Note: the PDK is modified. The flow below ran on ASAP7 with modified .lib files, in which the cells' delays, pin capacitances and power were randomly rescaled. The results are therefore not those of the original ASAP7. The other PDK files (.lef, .gds, wire RC) are unchanged.

$ cat src/rtl/shift_sched_if.sv
// Request/grant/result bundle between the two requesters (A, B) and shift_sched.
// The master side drives requests; the slave side (the scheduler) returns grants and results.
interface shift_sched_if;
  logic        a_req;
  logic [2:0]  a_op;
  logic [4:0]  a_amt;
  logic [15:0] a_data;
  logic        a_gnt;
  logic        a_vld;

  logic        b_req;
  logic [2:0]  b_op;
  logic [4:0]  b_amt;
  logic [15:0] b_data;
  logic        b_gnt;
  logic        b_vld;

  logic [15:0] result;
  logic        err;
  logic        busy;

  modport master (
    output a_req, a_op, a_amt, a_data,
    output b_req, b_op, b_amt, b_data,
    input  a_gnt, a_vld, b_gnt, b_vld,
    input  result, err, busy
  );

  modport slave (
    input  a_req, a_op, a_amt, a_data,
    input  b_req, b_op, b_amt, b_data,
    output a_gnt, a_vld, b_gnt, b_vld,
    output result, err, busy
  );
endinterface

$ cat src/rtl/shift_sched.sv
// Two-requester scheduler around one 16-bit logical barrel shifter; rotates use two passes.
// Optional arithmetic shift right (op 100) is enabled by defining SHIFT_SCHED_ASR_EN.
module shift_sched #(
  parameter bit RR_INIT = 1'b0
) (
  input logic          clk,
  input logic          rst,
  shift_sched_if.slave bus
);

  localparam logic [1:0] ST_IDLE = 2'd0;
  localparam logic [1:0] ST_P1   = 2'd1;
  localparam logic [1:0] ST_P2   = 2'd2;
  localparam logic [1:0] ST_DONE = 2'd3;

  localparam logic [2:0] OP_SLL = 3'b000;
  localparam logic [2:0] OP_SRL = 3'b001;
  localparam logic [2:0] OP_ROL = 3'b010;
  localparam logic [2:0] OP_ROR = 3'b011;
`ifdef SHIFT_SCHED_ASR_EN
  localparam logic [2:0] OP_ASR = 3'b100;
`endif

  logic [1:0]  state_q, state_d;
  logic        rr_q, rr_d;
  logic        owner_q, owner_d;
  logic [2:0]  op_q, op_d;
  logic [4:0]  amt_q, amt_d;
  logic [15:0] data_q, data_d;
  logic [15:0] tmp_q, tmp_d;
  logic        err_l_q, err_l_d;
  logic [15:0] result_q, result_d;
  logic        err_q, err_d;
  logic        a_gnt_q, a_gnt_d, b_gnt_q, b_gnt_d;
  logic        a_vld_q, a_vld_d, b_vld_q, b_vld_d;

  logic        grant_a, grant_b;
  logic [3:0]  rot_n;
  logic [4:0]  rot_back;
  logic [15:0] sh_data;
  logic [15:0] sh_amt;
  logic        sh_left;
  logic [15:0] sh_out;

  assign rot_n    = amt_q[3:0];
  assign rot_back = 5'd16 - {1'b0, rot_n};

  // Shared shifter: amounts of 16 or more flush to zero.
  always_comb begin
    sh_out = '0;
    if (sh_amt[15:4] == 12'd0) begin
      sh_out = sh_left ? (sh_data << sh_amt[3:0]) : (sh_data >> sh_amt[3:0]);
    end
  end

  always_comb begin
    state_d  = state_q;
    rr_d     = rr_q;
    owner_d  = owner_q;
    op_d     = op_q;
    amt_d    = amt_q;
    data_d   = data_q;
    tmp_d    = tmp_q;
    err_l_d  = err_l_q;
    result_d = result_q;
    err_d    = err_q;
    a_gnt_d  = 1'b0;
    b_gnt_d  = 1'b0;
    a_vld_d  = 1'b0;
    b_vld_d  = 1'b0;
    grant_a  = 1'b0;
    grant_b  = 1'b0;
    sh_data  = '0;
    sh_amt   = '0;
    sh_left  = 1'b0;

    case (state_q)
      ST_IDLE: begin
        // The vld cycle is kept free of grants so back-to-back service leaves a gap.
        if (!a_vld_q && !b_vld_q) begin
          if (bus.a_req && bus.b_req) begin
            grant_a = !rr_q;
            grant_b = rr_q;
            rr_d    = !rr_q;
          end else begin
            grant_a = bus.a_req;
            grant_b = bus.b_req;
          end
          if (grant_a || grant_b) begin
            owner_d = grant_b;
            op_d    = grant_b ? bus.b_op   : bus.a_op;
            amt_d   = grant_b ? bus.b_amt  : bus.a_amt;
            data_d  = grant_b ? bus.b_data : bus.a_data;
            tmp_d   = '0;
            err_l_d = 1'b0;
            a_gnt_d = grant_a;
            b_gnt_d = grant_b;
            state_d = ST_P1;
          end
        end
      end

      ST_P1: begin
        case (op_q)
          OP_SLL, OP_SRL: begin
            sh_data = data_q;
            sh_amt  = {12'd0, rot_n};
            sh_left = (op_q == OP_SLL);
            tmp_d   = amt_q[4] ? 16'd0 : sh_out;
            state_d = ST_DONE;
          end
          OP_ROL, OP_ROR: begin
            sh_data = data_q;
            sh_amt  = {12'd0, rot_n};
            sh_left = (op_q == OP_ROL);
            tmp_d   = sh_out;
            state_d = (rot_n == 4'd0) ? ST_DONE : ST_P2;
          end
`ifdef SHIFT_SCHED_ASR_EN
          OP_ASR: begin
            sh_data = data_q;
            sh_amt  = {12'd0, rot_n};
            sh_left = 1'b0;
            tmp_d   = amt_q[4] ? {16{data_q[15]}} : sh_out;
            state_d = (data_q[15] && rot_n != 4'd0) ? ST_P2 : ST_DONE;
          end
`endif
          default: begin
            tmp_d   = data_q;
            err_l_d = 1'b1;
            state_d = ST_DONE;
          end
        endcase
      end

      ST_P2: begin
        // Second pass supplies the bits that wrapped around (or the sign fill for ASR).
        sh_amt  = {11'd0, rot_back};
`ifdef SHIFT_SCHED_ASR_EN
        if (op_q == OP_ASR) begin
          sh_data = 16'hFFFF;
          sh_left = 1'b1;
        end else begin
          sh_data = data_q;
          sh_left = (op_q != OP_ROL);
        end
`else
        sh_data = data_q;
        sh_left = (op_q != OP_ROL);
`endif
        tmp_d   = tmp_q | sh_out;
        state_d = ST_DONE;
      end

      default: begin
        result_d = tmp_q;
        err_d    = err_l_q;
        a_vld_d  = !owner_q;
        b_vld_d  = owner_q;
        state_d  = ST_IDLE;
      end
    endcase
  end

  always_ff @(posedge clk) begin
    if (rst) begin
      state_q  <= ST_IDLE;
      rr_q     <= RR_INIT;
      owner_q  <= 1'b0;
      op_q     <= '0;
      amt_q    <= '0;
      data_q   <= '0;
      tmp_q    <= '0;
      err_l_q  <= 1'b0;
      result_q <= '0;
      err_q    <= 1'b0;
      a_gnt_q  <= 1'b0;
      b_gnt_q  <= 1'b0;
      a_vld_q  <= 1'b0;
      b_vld_q  <= 1'b0;
    end else begin
      state_q  <= state_d;
      rr_q     <= rr_d;
      owner_q  <= owner_d;
      op_q     <= op_d;
      amt_q    <= amt_d;
      data_q   <= data_d;
      tmp_q    <= tmp_d;
      err_l_q  <= err_l_d;
      result_q <= result_d;
      err_q    <= err_d;
      a_gnt_q  <= a_gnt_d;
      b_gnt_q  <= b_gnt_d;
      a_vld_q  <= a_vld_d;
      b_vld_q  <= b_vld_d;
    end
  end

  assign bus.a_gnt  = a_gnt_q;
  assign bus.b_gnt  = b_gnt_q;
  assign bus.a_vld  = a_vld_q;
  assign bus.b_vld  = b_vld_q;
  assign bus.result = result_q;
  assign bus.err    = err_q;
  assign bus.busy   = (state_q != ST_IDLE);

endmodule
$ cat src/flat_wrapper.sv
// flat-port wrapper written by rule: the top's interface ports become plain ports
module shift_sched_flat 
#(
  parameter bit RR_INIT = 1'b0
)
  (clk, rst, bus_a_req, bus_a_op, bus_a_amt, bus_a_data, bus_b_req, bus_b_op, bus_b_amt, bus_b_data, bus_a_gnt, bus_a_vld, bus_b_gnt, bus_b_vld, bus_result, bus_err, bus_busy);
  shift_sched_if bus_i ();
  input logic clk;
  input logic rst;
  input wire logic [$bits(bus_i.a_req)-1:0] bus_a_req;
  input wire logic [$bits(bus_i.a_op)-1:0] bus_a_op;
  input wire logic [$bits(bus_i.a_amt)-1:0] bus_a_amt;
  input wire logic [$bits(bus_i.a_data)-1:0] bus_a_data;
  input wire logic [$bits(bus_i.b_req)-1:0] bus_b_req;
  input wire logic [$bits(bus_i.b_op)-1:0] bus_b_op;
  input wire logic [$bits(bus_i.b_amt)-1:0] bus_b_amt;
  input wire logic [$bits(bus_i.b_data)-1:0] bus_b_data;
  output wire logic [$bits(bus_i.a_gnt)-1:0] bus_a_gnt;
  output wire logic [$bits(bus_i.a_vld)-1:0] bus_a_vld;
  output wire logic [$bits(bus_i.b_gnt)-1:0] bus_b_gnt;
  output wire logic [$bits(bus_i.b_vld)-1:0] bus_b_vld;
  output wire logic [$bits(bus_i.result)-1:0] bus_result;
  output wire logic [$bits(bus_i.err)-1:0] bus_err;
  output wire logic [$bits(bus_i.busy)-1:0] bus_busy;
  assign bus_i.a_req = bus_a_req;
  assign bus_i.a_op = bus_a_op;
  assign bus_i.a_amt = bus_a_amt;
  assign bus_i.a_data = bus_a_data;
  assign bus_i.b_req = bus_b_req;
  assign bus_i.b_op = bus_b_op;
  assign bus_i.b_amt = bus_b_amt;
  assign bus_i.b_data = bus_b_data;
  assign bus_a_gnt = bus_i.a_gnt;
  assign bus_a_vld = bus_i.a_vld;
  assign bus_b_gnt = bus_i.b_gnt;
  assign bus_b_vld = bus_i.b_vld;
  assign bus_result = bus_i.result;
  assign bus_err = bus_i.err;
  assign bus_busy = bus_i.busy;
  shift_sched #(.RR_INIT(RR_INIT)) u_core (.clk(clk), .rst(rst), .bus(bus_i));
endmodule
$ cat config.mk
export PLATFORM = asap7
export DESIGN_NAME = shift_sched_flat
export DESIGN_NICKNAME = d
export VERILOG_FILES = /design/src/rtl/shift_sched_if.sv /design/src/rtl/shift_sched.sv /design/src/flat_wrapper.sv
export SDC_FILE = /design/constraint.sdc
export NUM_CORES = 1
export LEC_CHECK = 0
export BC_NLDM_LIB_FILES = /design/modified/asap7sc7p5t_AO_RVT_FF_nldm_211120.lib /design/modified/asap7sc7p5t_INVBUF_RVT_FF_nldm_220122.lib /design/modified/asap7sc7p5t_OA_RVT_FF_nldm_211120.lib /design/modified/asap7sc7p5t_SIMPLE_RVT_FF_nldm_211120.lib /design/modified/asap7sc7p5t_SEQ_RVT_FF_nldm_220123.lib
export BUFFER_PORTS_ARGS = -buffer_cell BUFx4_ASAP7_75t_R
export CORE_MARGIN = 0.75
export CORE_UTILIZATION = 54
export CORNER = BC
export CTS_BUF_LIST = BUFx4_ASAP7_75t_R BUFx8_ASAP7_75t_R
export DETAILED_ROUTE_END_ITERATION = 10
export PLACE_DENSITY = 0.77
export SYNTH_ARGS = -nofsm -noshare
export SYNTH_HDL_FRONTEND = slang
export SYNTH_SLANG_ARGS = --single-unit
$ cat constraint.sdc
# times in ps, capacitances in fF
create_clock -name clk -period 350 [get_ports clk]
set_input_delay 17.5 -clock clk [delete_from_list [all_inputs] [get_ports clk]]
set_output_delay 17.5 -clock clk [all_outputs]
set_load 1 [all_outputs]
$ cat asap7_excerpts/config.mk
# Excerpt of asap7/config.mk
# A value set with ?= is a default, which the design's own settings replace.
export DONT_USE_CELLS          = *x1p*_ASAP7* *xp*_ASAP7*
export DONT_USE_CELLS          += SDF* ICG*
export PLACE_DENSITY ?= 0.60
export MIN_ROUTING_LAYER       ?= M2
export MIN_CLK_ROUTING_LAYER   ?= M4
export MAX_ROUTING_LAYER       ?= M7
$ cat asap7_excerpts/tech.lef
# Excerpt of asap7/lef/asap7_tech_1x_201209.lef
LAYER M2
  TYPE ROUTING ;
  DIRECTION HORIZONTAL ;
  WIDTH 0.018 ;
  PITCH 0.045 0.036 ;
END M2
LAYER M3
  TYPE ROUTING ;
  DIRECTION VERTICAL ;
  PITCH 0.036 ;
  WIDTH 0.018 ;
END M3
LAYER M4
  TYPE ROUTING ;
  DIRECTION HORIZONTAL ;
  PITCH 0.048 ;
  WIDTH 0.024 ;
END M4
LAYER M5
  TYPE ROUTING ;
  DIRECTION VERTICAL ;
  PITCH 0.048 ;
  WIDTH 0.024 ;
END M5
LAYER M6
  TYPE ROUTING ;
  DIRECTION HORIZONTAL ;
  PITCH 0.064 ;
  WIDTH 0.032 ;
END M6
LAYER M7
  TYPE ROUTING ;
  DIRECTION VERTICAL ;
  PITCH 0.064 ;
  WIDTH 0.032 ;
  TYPE ROUTING ;
  DIRECTION VERTICAL ;
END M7
# Excerpt of asap7/lef/asap7sc7p5t_28_R_1x_220121a.lef
SITE asap7sc7p5t
  CLASS CORE ;
  SIZE 0.054 BY 0.270 ;
END asap7sc7p5t
$ cat asap7_excerpts/setRC.tcl
# Excerpt of asap7/setRC.tcl
# Resistance in kohm and capacitance in fF, per um of wire. Final timing uses extracted values instead.
set_layer_rc -layer M2 -resistance 4.62311E-02 -capacitance 1.84542E-01
set_layer_rc -layer M3 -resistance 3.63251E-02 -capacitance 1.53955E-01
set_layer_rc -layer M4 -resistance 2.03083E-02 -capacitance 1.89434E-01
set_layer_rc -layer M5 -resistance 1.93005E-02 -capacitance 1.71593E-01
set_layer_rc -layer M6 -resistance 1.18619E-02 -capacitance 1.76146E-01
set_layer_rc -layer M7 -resistance 1.25311E-02 -capacitance 1.47030E-01
set_wire_rc -signal -resistance 3.23151E-02 -capacitance 1.73323E-01
set_wire_rc -clock -resistance 5.13971E-02 -capacitance 1.44549E-01
$ cat asap7_excerpts/modified/cells.lib
/* Modified .lib (not the original ASAP7 values) */
/* Excerpt of the modified library that the flow read. It holds, for a selection of cell families,
   the type with the most total area after synthesis (run 1). It also covers part of the worst setup
   path after layout (run 1). Some of that path's arcs have their delay table, with only the index
   points near the path's slews and loads. Where several tables fit an arc's edges, the slowest sets
   its delay; tables that set no delay on this path are left out. The other tables are samples, cut
   to their first index points. All files have the units and conditions of the first. Everything
   else is left out. */
/* /design/modified/asap7sc7p5t_AO_RVT_FF_nldm_211120.lib (modified) */
library (asap7sc7p5t_AO_RVT_FF_nldm_211120) {
  delay_model : table_lookup;
  capacitive_load_unit (1,ff);
  leakage_power_unit : "1pW";
  time_unit : "1ps";
  voltage_unit : "1V";
  nom_voltage : 0.77;
  lu_table_template (delay_template_7x7_x1) {
    variable_1 : input_net_transition;
    variable_2 : total_output_net_capacitance;
  }
  power_lut_template (power_template_7x7_x1) {
    variable_1 : input_transition_time;
    variable_2 : total_output_net_capacitance;
  }
  cell (AO21x1_ASAP7_75t_R) {
    area : 0.08748;
    leakage_power () {
      value : 42.6479;
    }
    pin (Y) {
      direction : output;
      function : "(A1 * A2) + (B)";
      max_capacitance : 46.08;
      internal_power () {
        related_pin : "B";
        when : "(!A1 * !A2)";
        rise_power (power_template_7x7_x1) {
          index_1 ("5, 10, 20");
          index_2 ("0.72, 1.44");
          values ( \
            "0.0971591, 0.10173", \
            "0.092494, 0.0962551", \
            "0.0897624, 0.0931718" \
          );
        }
      }
    }
    pin (A1) {
      direction : input;
      capacitance : 0.508407;
    }
    pin (A2) {
      direction : input;
      capacitance : 0.520022;
    }
    pin (B) {
      direction : input;
      capacitance : 0.52026;
    }
  }
  cell (AOI221x1_ASAP7_75t_R) {
    area : 0.20412;
    pin (Y) {
      direction : output;
      function : "(!A1 * !B1 * !C) + (!A1 * !B2 * !C) + (!A2 * !B1 * !C) + (!A2 * !B2 * !C)";
      max_capacitance : 46.08;
      timing () {
        related_pin : "B1";
        timing_sense : negative_unate;
        timing_type : combinational;
        when : "(A1 * !A2 * B2 * !C)";
        cell_rise (delay_template_7x7_x1) {
          index_1 ("20, 40");
          index_2 ("0.72, 1.44, 2.88");
          values ( \
            "19.4299, 24.3883, 33.1429", \
            "23.4393, 29.3489, 39.5507" \
          );
        }
      }
    }
    pin (A1) {
      direction : input;
      capacitance : 0.800044;
    }
    pin (A2) {
      direction : input;
      capacitance : 0.762361;
    }
    pin (B1) {
      direction : input;
      capacitance : 0.802008;
    }
    pin (B2) {
      direction : input;
      capacitance : 0.768502;
    }
    pin (C) {
      direction : input;
      capacitance : 0.78174;
    }
  }
}
/* /design/modified/asap7sc7p5t_INVBUF_RVT_FF_nldm_220122.lib (modified) */
library (asap7sc7p5t_INVBUF_RVT_FF_nldm_211120) {
  lu_table_template (delay_template_7x7_x1) {
    variable_1 : input_net_transition;
    variable_2 : total_output_net_capacitance;
  }
  cell (BUFx2_ASAP7_75t_R) {
    area : 0.0729;
    leakage_power () {
      value : 33.9217;
    }
    pin (Y) {
      direction : output;
      function : "A";
      max_capacitance : 92.16;
    }
    pin (A) {
      direction : input;
      capacitance : 0.502027;
    }
  }
  cell (BUFx3_ASAP7_75t_R) {
    area : 0.08748;
    pin (Y) {
      direction : output;
      function : "A";
      max_capacitance : 92.16;
      timing () {
        related_pin : "A";
        timing_sense : positive_unate;
        timing_type : combinational;
        cell_rise (delay_template_7x7_x1) {
          index_1 ("20, 40, 80");
          index_2 ("1.44, 2.88");
          values ( \
            "21.3644, 23.6183", \
            "26.1859, 28.5235", \
            "32.4135, 34.9082" \
          );
        }
      }
    }
    pin (A) {
      direction : input;
      capacitance : 0.603356;
    }
  }
  cell (INVx1_ASAP7_75t_R) {
    area : 0.04374;
    leakage_power () {
      value : 23.1575;
    }
    pin (Y) {
      direction : output;
      function : "!A";
      max_capacitance : 46.08;
      timing () {
        related_pin : "A";
        timing_sense : negative_unate;
        timing_type : combinational;
        cell_rise (delay_template_7x7_x1) {
          index_1 ("5, 10, 20");
          index_2 ("0.72, 1.44, 2.88");
          values ( \
            "5.3025, 7.31871, 11.2668", \
            "6.81146, 9.03558, 12.9658", \
            "8.94693, 11.9012, 16.5565" \
          );
        }
      }
    }
    pin (A) {
      direction : input;
      capacitance : 0.464927;
    }
  }
}
/* /design/modified/asap7sc7p5t_OA_RVT_FF_nldm_211120.lib (modified) */
library (asap7sc7p5t_OA_RVT_FF_nldm_211120) {
  lu_table_template (delay_template_7x7_x1) {
    variable_1 : input_net_transition;
    variable_2 : total_output_net_capacitance;
  }
  power_lut_template (power_template_7x7_x1) {
    variable_1 : input_transition_time;
    variable_2 : total_output_net_capacitance;
  }
  cell (OA211x2_ASAP7_75t_R) {
    area : 0.11664;
    leakage_power () {
      value : 54.935;
    }
    pin (Y) {
      direction : output;
      function : "(A1 * B * C) + (A2 * B * C)";
      max_capacitance : 92.16;
      timing () {
        related_pin : "C";
        timing_sense : positive_unate;
        timing_type : combinational;
        when : "(A1 * A2 * B)";
        cell_fall (delay_template_7x7_x1) {
          index_1 ("20, 40, 80, 160");
          index_2 ("1.44, 2.88");
          values ( \
            "48.566, 53.0083", \
            "59.3499, 63.7953", \
            "77.6796, 82.4094", \
            "104.289, 109.492" \
          );
        }
      }
      internal_power () {
        related_pin : "C";
        when : "(!A1 * A2 * B)";
        rise_power (power_template_7x7_x1) {
          index_1 ("5, 10, 20");
          index_2 ("1.44, 2.88");
          values ( \
            "0.186241, 0.191109", \
            "0.184514, 0.189217", \
            "0.18237, 0.186344" \
          );
        }
      }
    }
    pin (A1) {
      direction : input;
      capacitance : 0.530343;
    }
    pin (A2) {
      direction : input;
      capacitance : 0.559011;
    }
    pin (B) {
      direction : input;
      capacitance : 0.428277;
    }
    pin (C) {
      direction : input;
      capacitance : 0.438316;
    }
  }
}
/* /design/modified/asap7sc7p5t_SIMPLE_RVT_FF_nldm_211120.lib (modified) */
library (asap7sc7p5t_SIMPLE_RVT_FF_nldm_250407) {
  lu_table_template (delay_template_7x7) {
    variable_1 : input_net_transition;
    variable_2 : total_output_net_capacitance;
  }
  cell (AND2x2_ASAP7_75t_R) {
    area : 0.08748;
    cell_leakage_power : 51.1781;
    leakage_power () {
      value : 51.1781;
    }
    pin (Y) {
      direction : output;
      function : "(A * B)";
      max_capacitance : 92.16;
      timing () {
        related_pin : "A";
        timing_sense : positive_unate;
        timing_type : combinational;
        cell_rise (delay_template_7x7) {
          index_1 ("5, 10, 20");
          index_2 ("1.44, 2.88, 5.76");
          values ( \
            "25.9478, 30.3909, 38.0552", \
            "27.6798, 32.1186, 39.7728", \
            "30.7707, 35.2331, 42.9099" \
          );
        }
      }
    }
    pin (A) {
      direction : input;
      capacitance : 0.435456;
    }
    pin (B) {
      direction : input;
      capacitance : 0.444298;
    }
  }
  cell (NAND2x1_ASAP7_75t_R) {
    area : 0.08748;
    cell_leakage_power : 54.7671;
    leakage_power () {
      value : 54.7671;
    }
    pin (Y) {
      direction : output;
      function : "(!A) + (!B)";
      max_capacitance : 46.08;
      timing () {
        related_pin : "A";
        timing_sense : negative_unate;
        timing_type : combinational;
        cell_rise (delay_template_7x7) {
          index_1 ("5, 10, 20");
          index_2 ("0.72, 1.44");
          values ( \
            "13.4936, 16.9775", \
            "16.3455, 19.8503", \
            "21.3921, 25.5622" \
          );
        }
      }
    }
    pin (A) {
      direction : input;
      capacitance : 0.798445;
    }
    pin (B) {
      direction : input;
      capacitance : 0.799607;
    }
  }
  cell (NOR2x1_ASAP7_75t_R) {
    area : 0.08748;
    cell_leakage_power : 27.065;
    leakage_power () {
      value : 27.065;
    }
    pin (Y) {
      direction : output;
      function : "(!A * !B)";
      max_capacitance : 46.08;
      timing () {
        related_pin : "A";
        timing_sense : negative_unate;
        timing_type : combinational;
        cell_rise (delay_template_7x7) {
          index_1 ("5, 10");
          index_2 ("0.72, 1.44");
          values ( \
            "7.00172, 8.95111", \
            "8.25938, 10.271" \
          );
        }
      }
    }
    pin (A) {
      direction : input;
      capacitance : 1.06765;
    }
    pin (B) {
      direction : input;
      capacitance : 1.08211;
    }
  }
  cell (OR3x1_ASAP7_75t_R) {
    area : 0.08748;
    cell_leakage_power : 40.7718;
    leakage_power () {
      value : 40.7718;
    }
    pin (Y) {
      direction : output;
      function : "(A) + (B) + (C)";
      max_capacitance : 46.08;
      timing () {
        related_pin : "A";
        timing_sense : positive_unate;
        timing_type : combinational;
        cell_rise (delay_template_7x7) {
          index_1 ("5, 10, 20");
          index_2 ("0.72, 1.44");
          values ( \
            "19.0724, 23.0463", \
            "21.7591, 25.738", \
            "25.429, 29.4652" \
          );
        }
      }
    }
    pin (A) {
      direction : input;
      capacitance : 0.464123;
    }
    pin (B) {
      direction : input;
      capacitance : 0.435363;
    }
    pin (C) {
      direction : input;
      capacitance : 0.45885;
    }
  }
  cell (XNOR2x2_ASAP7_75t_R) {
    area : 0.16038;
    cell_leakage_power : 112.686;
    leakage_power () {
      value : 112.686;
    }
    pin (Y) {
      direction : output;
      function : "(A * B) + (!A * !B)";
      max_capacitance : 92.16;
      timing () {
        related_pin : "B";
        timing_sense : negative_unate;
        timing_type : combinational;
        when : "!A";
        cell_fall (delay_template_7x7) {
          index_1 ("5, 10, 20");
          index_2 ("1.44, 2.88");
          values ( \
            "30.4544, 33.6718", \
            "31.9425, 35.1536", \
            "34.3113, 37.524" \
          );
        }
      }
    }
    pin (A) {
      direction : input;
      capacitance : 0.876614;
    }
    pin (B) {
      direction : input;
      capacitance : 0.821615;
    }
  }
}
/* /design/modified/asap7sc7p5t_SEQ_RVT_FF_nldm_220123.lib (modified) */
library (asap7sc7p5t_SEQ_RVT_FF_nldm_220123) {
  lu_table_template (delay_template_7x7) {
    variable_1 : input_net_transition;
    variable_2 : total_output_net_capacitance;
  }
  power_lut_template (passive_power_template_7x1) {
    variable_1 : input_transition_time;
  }
  cell (DFFHQNx1_ASAP7_75t_R) {
    area : 0.2916;
    leakage_power () {
      value : 66.3071;
    }
    pin (QN) {
      direction : output;
      function : "IQN";
      max_capacitance : 46.08;
      timing () {
        related_pin : "CLK";
        timing_sense : non_unate;
        timing_type : rising_edge;
        cell_rise (delay_template_7x7) {
          index_1 ("5, 10, 20");
          index_2 ("1.44, 2.88, 5.76");
          values ( \
            "47.8412, 54.8674, 66.6279", \
            "49.8189, 56.8531, 68.64", \
            "53.1803, 60.2052, 71.9676" \
          );
        }
      }
    }
    pin (CLK) {
      direction : input;
      capacitance : 0.417608;
      internal_power () {
        when : "(!D * !QN)";
        fall_power (passive_power_template_7x1) {
          index_1 ("5, 10, 20");
          values ( \
            "0.59125, 0.586477, 0.58223" \
          );
        }
      }
    }
    pin (D) {
      direction : input;
      capacitance : 0.49708;
    }
    ff (IQN,IQNN) {
      clocked_on : "CLK";
      next_state : "!D";
    }
  }
}
Results with the modified .lib:
# Cells and area after synthesis (run 1), for the excerpt's cell types

Cells by type:

| cell                          | count | total area (um^2) |
|---|---|---|
| DFFHQNx1                      | 66    | 19.246 |
| AO21x1                        | 91    | 7.961 |
| OA211x2                       | 59    | 6.882 |
| AND2x2                        | 52    | 4.549 |
| OR3x1                         | 43    | 3.762 |
| BUFx2                         | 46    | 3.353 |
| NAND2x1                       | 24    | 2.100 |
| INVx1                         | 31    | 1.356 |
| AOI221x1                      | 5     | 1.021 |
| NOR2x1                        | 10    | 0.875 |
| BUFx3                         | 9     | 0.787 |
| XNOR2x2                       | 3     | 0.481 |
| types not in the excerpt (23) | 159   | 19.596 |
| total                         | 598   | 71.967 |

# Worst setup path after layout (run 1), arc by arc

Loads are pin plus wire capacitance. Wire resistance can move a delay away from a plain table lookup.

Path kind: reg2reg
Launch clock arrival: 61.7 ps

Arcs:

| cell     | pins      | transitions  | input wire delay (ps) | input transition (ps) | fanout | output load (fF) | cell delay (ps) |
|---|---|---|---|---|---|---|---|
| DFFHQNx1 | CLK to QN | rise to rise | 0.0                   | 18.7                  | 3      | 3.40             | 61.8 |
| BUFx3    | A to Y    | rise to rise | 0.2                   | 37.7                  | 2      | 1.57             | 25.8 |
| AND2x2   | A to Y    | rise to rise | 0.1                   | 10.2                  | 1      | 0.95             | 26.2 |
| XNOR2x2  | B to Y    | rise to fall | 0.1                   | 13.8                  | 2      | 1.96             | 33.9 |
| OA22x2   | B1 to Y   | fall to fall | 0.3                   | 13.0                  | 15     | 9.67             | 48.0 |
| OA211x2  | C to Y    | fall to fall | 2.9                   | 48.4                  | 1      | 0.66             | 60.8 |
| AO21x1   | B to Y    | fall to fall | 0.1                   | 14.8                  | 2      | 1.20             | 28.7 |
| AO21x1   | A2 to Y   | fall to fall | 0.1                   | 15.0                  | 1      | 0.59             | 24.5 |
| AO221x1  | A1 to Y   | fall to fall | 0.0                   | 10.7                  | 1      | 2.15             | 40.4 |
| AOI221x1 | B1 to Y   | fall to rise | 0.5                   | 25.3                  | 1      | 0.57             | 19.4 |

Arrival time: 435.4 ps
Data required time: 396.6 ps
Setup slack: -38.8 ps

Results with the modified .lib:
==> flow_summary.toml, run 1 <==
[layout]
area_growth_pct = 21.7
final_net_count = 764
fin_cells = 801
antenna_cells = 0
layout-drive-gt1-share_pct = 50.2
final_common_cell = "AO21x1"
fill_cells = 688
final_cell_mix = "AO21x1 (91), BUFx4 (83), BUFx3 (66), DFFHQNx1 (66), OA211x2 (59)"

[drt]
vias = 6249
wl_per_cell_um = 2.11
drt_pass1_iterations = 4
drt_iter0_drc = 247
detail-route-antenna-nets = 0
viasPerCell = 7.80
routed_wl_mm = 1.69
remaining_drc_errors = 0

[clock_network]
cts.sinks = 66
clk_pin_slew_ps = 19
cts_root_buf = "BUFx4"
cts_tree = "built"
cts_buffers = 9
htree_levels = 3
clk_latency_ps = 63
clockBufferDepth = 2

[power_and_ir_drop]
ir_drop_v = 0.00315
p_leak_nw = 29.4
powerDensity_nw_per_um2 = 11800
fin_total_pwr_mw = 1.03

[critical_path]
arrival_ps = 435
rr_endpoint = "u_core.tmp_q[1]"
path_max_fanout = 15
startpoint = "u_core.amt_q[0]"
endpoint = "u_core.tmp_q[1]"
reg2reg_from = "u_core.amt_q[0]"
crit_path_end_kind = "register"
critical_path_class = "register to register"
cp.required_ps = 397
rrSetupSlack_ps = -39
ff2ff_path_depth = 9
worstSetupStartpointType = "register"

[sta]
period_minus_slack_ps = 389
timing.final.ws_setup_ps = -38.8
hold_viol = 0
fin_skew_ps = 3.20
setup_viol = 16
slew_violations = 0
rsz0062_at_grt = "true"
slew_headroom_pct = 51.3
worst_slew_pin_slew_ps = 156
max_freq_mhz = 2570
period_share_pct = 111

[global_route]
grt_overflow = 0
grt_pass1_wl_mm = 2.71
grt_max_degree = 32
gr-usage-all-layers_pct = 12.5
grt_pass1_vias = 5714

[die]
start_util_pct = 55.2
row_count = 42
io-pin-count = 74
die_x_um = 13.0
fp.dieH_um = 13.0
die-area_um2 = 170
core_um2 = 130

[logic_synthesis]
async_flop_share_pct = 0
synth-main-ff-cell = "DFFHQNx1"
synth_cell_type_count = 35
netlist_instances = 598
yosysWarnings = 1
synth.avg_cell_area_um2 = 0.120
synth-seq-cells = 66
syn_nets = 650
syn-cell-area_um2 = 72.0
seq_area_frac_synth_pct = 26.7

[worst_hold_path]
min-delay-path-class = "input pin to register"

[place]
place_hpwl_mm = 1.33
port_buffers = 73
gp_congestion = 0.629
dp.cells = 771

[status]
violations = "setup timing"
status = "finished, violations left"

[flow_run]
maxCapViolations = 0
## area by class of cell
type	count	area [µm²]	share of cell area, %
Clock buffer	11	1.27	1.45
Clock inverter	5	0.292	0.333
Inverter	32	1.41	1.61
Multi-Input combinational cell	438	46.2	52.8
Sequential cell	66	19.2	22.0
Tap cell	84	2.45	2.80
Timing Repair Buffer	165	16.7	19.0
## metrics by stage
step	utilization (%)	setup WS, ps	hold slack, ps	TNS, ps	instance area [µm²]
after global routing	67.2	-43.4	3.55	-590	87.6
final	67.2	-38.8	4.23	-474	87.6
after CTS	67.0	-32.7	2.96	-407	87.4
after floorplan	-	-31.2	33.4	-253	72.4
after detailed placement	64.7	-38.0	47.8	-446	84.4
after global placement	64.7	-33.6	47.2	-367	84.4
## state kept, by name (all words and copies together), names as in the netlist
| name | count |
|---|---|
| u_core.amt_q | 5 |
| u_core.bus.a_gnt | 1 |
| u_core.bus.a_vld | 1 |
| u_core.bus.b_gnt | 1 |
| u_core.bus.b_vld | 1 |
| u_core.bus.err | 1 |
| u_core.bus.result | 16 |
| u_core.data_q | 16 |
| u_core.err_l_q | 1 |
| u_core.op_q | 3 |
| u_core.owner_q | 1 |
| u_core.rr_q | 1 |
| u_core.state_q | 2 |
| u_core.tmp_q | 16 |
## how the worst min path moves through the flow
stage                                     start               endpoint  slack [ps]  cells after the start
after floorplan                  bus_b_data[14]      u_core.data_q[14]          33                      2
final                                       rst         u_core.err_l_q           4                      3
after CTS                                   rst       u_core.tmp_q[11]           3                      3
after global routing                        rst       u_core.tmp_q[11]           4                      3
after global placement    u_core.bus.result[10]  u_core.bus.result[10]          47                      1
after detailed placement  u_core.bus.result[12]  u_core.bus.result[12]          48                      1
## logic make-up (layout without fill, tap and decap cells)
group	Yosys count	after routing	synth area share, %
compound gates	267	267	42.4
simple gates	167	167	20.8
buf+inv	94	213	9.10
flops	66	66	26.7
xor+xnor	4	4	0.912
## synthesized netlist by cell type (2+ instances only)
library cell / count / area share (%)
AOI211x1: 4 / 0.97
AOI221x1: 5 / 1.4
OR2x2: 17 / 2.1
AND4x1: 3 / 0.43
XNOR2x2: 3 / 0.67
DFFHQNx1: 66 / 27
NAND2x1: 24 / 2.9
AND3x1: 6 / 0.73
OA21x2: 34 / 4.8
AOI21x1: 8 / 1.3
OR3x1: 43 / 5.2
BUFx2: 46 / 4.7
BUFx3: 9 / 1.1
OAI22x1: 22 / 4.5
OA211x2: 59 / 9.6
OA222x2: 2 / 0.49
INVx1: 31 / 1.9
OA22x2: 8 / 1.6
BUFx6f: 6 / 1.2
AO21x1: 91 / 11
AO32x1: 2 / 0.32
OAI21x1: 2 / 0.32
AND2x2: 52 / 6.3
NOR2x1: 10 / 1.2
AO221x1: 29 / 5.9
OR4x1: 7 / 0.99
## critical path, stage by stage, from the launching register on
cell      delay (ps)
DFFHQNx1          62
BUFx3             26
AND2x2            26
XNOR2x2           34
OA22x2            48
OA211x2           61
AO21x1            29
AO21x1            24
AO221x1           40
AOI221x1          19
## timing repair
item | in CTS | in global routing
endpoints found under the hold margin | 12 | 0
pin swaps | 12 | 4
setup endpoints to repair | 16 | 16
gates cloned | 4 | 1
hold buffers | 2 | 0
gates resized for setup | 9 | 5
setup buffers | 7 | 0
## report_power, final
part / leakage, nW / switching [mW] / internal, mW
registers: 4.73 / 0.0263 / 0.271
clock network: 0.502 / 0.0860 / 0.101
logic: 24.1 / 0.254 / 0.295
## per-layer routing
metal / vias to the layer above / routed length [µm] / GRT usage (%)
M7: - / 0 / 0
M6: 0 / 2 / 0
M5: 2 / 57 / 3.58
M4: 76 / 203 / 2.78
M3: 479 / 846 / 26.5
M2: 3248 / 583 / 27.7
M1: 2444 / - / -
Note: power is estimated with default switching activity, not from simulation.
==> inputs of run 2 (changes only) <==
--- a/config.mk
+++ b/config.mk
@@ -13,6 +13,7 @@
 export CTS_BUF_LIST = BUFx4_ASAP7_75t_R BUFx8_ASAP7_75t_R
 export DETAILED_ROUTE_END_ITERATION = 10
 export PLACE_DENSITY = 0.77
+export SETUP_SLACK_MARGIN = 20.0
 export SYNTH_ARGS = -nofsm -noshare
 export SYNTH_HDL_FRONTEND = slang
 export SYNTH_SLANG_ARGS = --single-unit
Results with the modified .lib:
==> flow_summary.toml, run 2 (same netlist as run 1, synthesis figures left out) <==
[die]
die-area_um2 = 170
core_um2 = 130
start_util_pct = 55.2
row_count = 42
io-pin-count = 74
die_x_um = 13.0
fp.dieH_um = 13.0

[layout]
final_area_um2 = 89.5
ff_latch_area_um2 = 19.2
fill_cells = 703
layout-drive-gt1-share_pct = 51.6
final_cell_mix = "AO21x1 (91), BUFx4 (82), BUFx3 (79), DFFHQNx1 (66), OA211x2 (59)"
final_common_cell = "AO21x1"
multi_input_area_um2 = 46.5
final_net_count = 781
antenna_cells = 0
area_growth_pct = 24.4

[global_route]
m2_usage_pct = 27.4
grt_overflow = 0
grt_pass1_vias = 5778
use_m3_pct = 26.4
grt_pass1_wl_mm = 2.72
gr-usage-all-layers_pct = 12.6
busiest_layer = "M2"
grt_util_m4_pct = 3.47
grt_max_degree = 32

[critical_path]
critPathMostFrequentCell = "OA211x2"
arrival_ps = 441
rrSetupSlack_ps = -44
path_max_fanout = 6
crit_buf_inv = 3
crit_path_top_delay_cell = "OR4x1"
critPathTopFamily = "simple AND/OR/NAND/NOR gates"
critical_path_class = "register to register"
worstSetupStartpointType = "register"
crit_path_end_kind = "register"
path_cells = "INVx1 > BUFx3 > OR4x1 > BUFx6f > AND2x2 > OR2x2 > OA211x2 > AO21x1 > OA211x2 > AOI211x1"
cp.required_ps = 397
max_stage_delay_ps = 63

[clock_network]
clk_pin_slew_ps = 21
cts_tree = "built"
cts_root_buf = "BUFx4"
clk_latency_ps = 64
clockBufferDepth = 2
cts.sinks = 66
htree_levels = 3
cts_buffers = 9

[drt]
detail-route-antenna-nets = 0
remaining_drc_errors = 0
routed_wl_mm = 1.78
drt_pass1_iterations = 4
drt_iter0_drc = 184
viasPerCell = 7.87
wl_per_cell_um = 2.17
vias = 6435

[sta]
worst_slew_pin_slew_ps = 159
slew_violations = 0
slew_headroom_pct = 50.3
rsz0062_at_grt = "true"
worst_hold_slack_ps = 3.43
period_share_pct = 113
setup_viol = 16
timing.final.ws_setup_ps = -44.1
fin_skew_ps = 3.81
max_freq_mhz = 2540
period_minus_slack_ps = 394
hold_viol = 0

[place]
place_hpwl_mm = 1.35
pre_cts_ws_ps = -32.7
gp_congestion = 0.617
dpl_cell_area_um2 = 85.1
port_buffers = 73

[status]
status = "finished, violations left"
violations = "setup timing"

[power_and_ir_drop]
ir_drop_v = 0.00354
p_leak_nw = 30.3
powerDensity_nw_per_um2 = 11800

[flow_run]
maxCapViolations = 0

[worst_hold_path]
min-delay-path-class = "input pin to register"
==> run 2: changes by cell type in the layout (fill, tap and decap cells not counted), sizes merged <==
cell     previous run  this run
OA22                8         9
AND2               53        54
BUF               176       190
CKINVDC             0         1
==> run 2: path summary, 6_finish.rpt <==
check                        start               endpoint  cells past startpoint
min                            rst         u_core.err_l_q                      3
min reg2reg  u_core.bus.result[12]  u_core.bus.result[12]                      1
max reg2reg         u_core.op_q[2]       u_core.tmp_q[14]                     10
max                 u_core.op_q[2]       u_core.tmp_q[14]                     10
==> run 2: timing repair <==
action | in CTS | in global routing
resized for setup | 11 | 9
setup buffers | 7 | 7
gates cloned | 3 | 2
pin swaps | 16 | 16
hold buffers | 2 | 0
endpoints found under the hold margin | 12 | 0
setup endpoints to repair | 16 | 16
==> run 2: report_power, final <==
group          switching (mW)  internal (mW)  total, mW
Clock                  0.0950         0.0930      0.188
Sequential             0.0245          0.271      0.295
Combinational           0.265          0.310      0.575
==> run 2: worst register-to-register path, stage delays in order (launching register included) <==
cell and delay, ps:
DFFHQNx1 52, INVx1 10, BUFx3 20, OR4x1 63, BUFx6f 31, AND2x2 35, OR2x2 38, OA211x2 43
AO21x1 32, OA211x2 38, AOI211x1 17
==> run 2: cell type report <==
cell class              instances  area share, %
well taps                      84           2.74
clock inverters                 6          0.863
repair buffers                180           20.2
clock buffers                  10           1.22
inverters                      32           1.58
multi-input cells             440           51.9
flip-flops and latches         66           21.5
==> run 2: stage by stage <==
| stage | util (%) | instances | setup TNS [ps] | total power, mW |
|---|---|---|---|---|
| finish | 68.6 | 818 | -563 | 1.06 |
| floorplan | - | 598 | -253 | 0.705 |
| global placement | 65.3 | 781 | -356 | 0.833 |
| CTS | 67.9 | 809 | -449 | 1.04 |
| detailed placement | 65.3 | 781 | -389 | 0.840 |
| global route | 68.6 | 818 | -630 | 1.09 |
==> run 2: routing by layer <==
layer	part of all wire [%]	wire (µm)	vias up
M2	34	597	3295
M3	49	876	562
M6	0.11	2	2
M4	13	227	89
M1	-	-	2483
M5	3.9	70	4
M7	0.11	2	-
==> inputs of run 3 (changes only) <==
--- a/config.mk
+++ b/config.mk
@@ -8,12 +8,13 @@
 export BC_NLDM_LIB_FILES = /design/modified/asap7sc7p5t_AO_RVT_FF_nldm_211120.lib /design/modified/asap7sc7p5t_INVBUF_RVT_FF_nldm_220122.lib /design/modified/asap7sc7p5t_OA_RVT_FF_nldm_211120.lib /design/modified/asap7sc7p5t_SIMPLE_RVT_FF_nldm_211120.lib /design/modified/asap7sc7p5t_SEQ_RVT_FF_nldm_220123.lib
 export BUFFER_PORTS_ARGS = -buffer_cell BUFx4_ASAP7_75t_R
 export CORE_MARGIN = 0.75
-export CORE_UTILIZATION = 54
+export CORE_UTILIZATION = 38
 export CORNER = BC
 export CTS_BUF_LIST = BUFx4_ASAP7_75t_R BUFx8_ASAP7_75t_R
 export DETAILED_ROUTE_END_ITERATION = 10
-export PLACE_DENSITY = 0.77
+export PLACE_DENSITY = 0.57
 export SETUP_SLACK_MARGIN = 20.0
+export SLEW_MARGIN = 20
 export SYNTH_ARGS = -nofsm -noshare
 export SYNTH_HDL_FRONTEND = slang
 export SYNTH_SLANG_ARGS = --single-unit
Results with the modified .lib:
==> flow_summary.toml, run 3 (same netlist as run 1, synthesis figures left out) <==
[layout]
final_net_count = 779
final_cell_mix = "AO21x1 (91), BUFx4 (82), BUFx3 (82), DFFHQNx1 (66), OA211x2 (59)"
fin_cells = 832
final_common_cell = "AO21x1"
area_growth_pct = 24.3
antenna_cells = 0
layout-drive-gt1-share_pct = 51.5
fill_cells = 1028

[sta]
slew_violations = 0
setup_viol = 16
hold_viol = 0
timing.final.ws_setup_ps = -41.7
max_freq_mhz = 2550
period_minus_slack_ps = 392
fin_skew_ps = 4.18
worst_slew_pin_slew_ps = 154
rsz0062_at_grt = "true"
slew_headroom_pct = 52.0
period_share_pct = 112

[clock_network]
cts_root_buf = "BUFx4"
htree_levels = 3
clk_pin_slew_ps = 21
cts_tree = "built"
cts_buffers = 9
clk_latency_ps = 63
cts.sinks = 66
clockBufferDepth = 2

[place]
dp.cells = 803
port_buffers = 73
gp_congestion = 0.619
place_hpwl_mm = 1.49

[critical_path]
cp.required_ps = 398
reg2reg_from = "u_core.state_q[1]"
worstSetupStartpointType = "register"
critical_path_class = "register to register"
path_max_fanout = 31
arrival_ps = 439
ff2ff_path_depth = 10
rr_endpoint = "u_core.tmp_q[14]"
crit_path_end_kind = "register"
rrSetupSlack_ps = -42

[power_and_ir_drop]
powerDensity_nw_per_um2 = 11800
ir_drop_v = 0.00255
p_leak_nw = 30.0
fin_total_pwr_mw = 1.05

[die]
io-pin-count = 74
core_um2 = 185
row_count = 50
die_x_um = 15.3
die-area_um2 = 233
start_util_pct = 38.9
fp.dieH_um = 15.3

[global_route]
gr-usage-all-layers_pct = 9.74
grt_overflow = 0
grt_pass1_vias = 5728
grt_max_degree = 32
grt_pass1_wl_mm = 2.88

[worst_hold_path]
hold_path_depth = 3
hold_path_end = "u_core.err_l_q"
min-delay-path-class = "input pin to register"
hp-start = "rst"

[drt]
drt_iter0_drc = 226
vias = 6322
viasPerCell = 7.60
remaining_drc_errors = 0
wl_per_cell_um = 2.26
routed_wl_mm = 1.88
drt_pass1_iterations = 5
detail-route-antenna-nets = 0

[flow_run]
maxCapViolations = 0

[status]
violations = "setup timing"
status = "finished, violations left"
-- run 3: how the worst max path moves through the flow --
stage,from,cells past startpoint,to,slack [ps]
floorplan,u_core.state_q[1],10,u_core.tmp_q[6],-31
global placement,u_core.state_q[0],8,u_core.tmp_q[14],-43
detailed placement,u_core.state_q[0],8,u_core.tmp_q[14],-45
CTS,u_core.state_q[0],7,u_core.tmp_q[3],-38
global route,u_core.state_q[0],8,u_core.tmp_q[14],-48
finish,u_core.state_q[1],10,u_core.tmp_q[14],-42
-- run 3: worst max-delay path, cell delays in order, from the launching register on --
cell	delay, ps
DFFHQNx1	57
INVx2	11
BUFx3	19
NAND2x1	27
BUFx6f	40
AO221x1	47
OR2x2	41
OA211x2	41
AO21x1	32
OA211x2	38
AOI211x1	17
-- run 3: stage by stage --
stage / worst slack, ps / area (µm²) / hold slack, ps / util, % / setup TNS (ps)
global route: -47.7 / 89.4 / 1.36 / 48.3 / -626
global placement: -43.3 / 86.3 / 47.3 / 46.6 / -483
detailed placement: -44.9 / 86.3 / 47.8 / 46.6 / -505
floorplan: -31.2 / 72.4 / 33.4 / - / -253
finish: -41.7 / 89.4 / 3.81 / 48.3 / -518
CTS: -38.1 / 88.6 / 1.88 / 47.9 / -445
-- run 3: what timing repair did --
action	in CTS	in global routing
cloned	2	2
endpoints found under the setup margin	16	16
pin swaps	9	12
hold buffers	2	0
setup buffers	3	4
gates resized for setup	7	8
hold endpoints to repair	11	0
-- run 3: area by class of cell --
type	instances	area (µm²)	share of cell area [%]
Tap cell	100	2.92	3.26
Multi-Input combinational cell	439	46.5	51.9
Sequential cell	66	19.2	21.5
Inverter	32	1.41	1.58
Clock buffer	10	1.09	1.22
Timing Repair Buffer	179	17.8	20.0
Clock inverter	6	0.467	0.522
-- run 3: per-layer routing --
metal  track usage [%]  routed length, µm
M7                   0                  0
M6                   0                  0
M5                2.80                 48
M4                2.40                209
M3                19.2                913
M2                22.8                708
-- run 3: power breakdown --
group | total, mW | internal, mW | switching (mW) | leakage [nW]
Combinational | 0.574 | 0.309 | 0.265 | 24.7
Sequential | 0.296 | 0.271 | 0.0250 | 4.73
Clock | 0.183 | 0.0905 | 0.0921 | 0.558
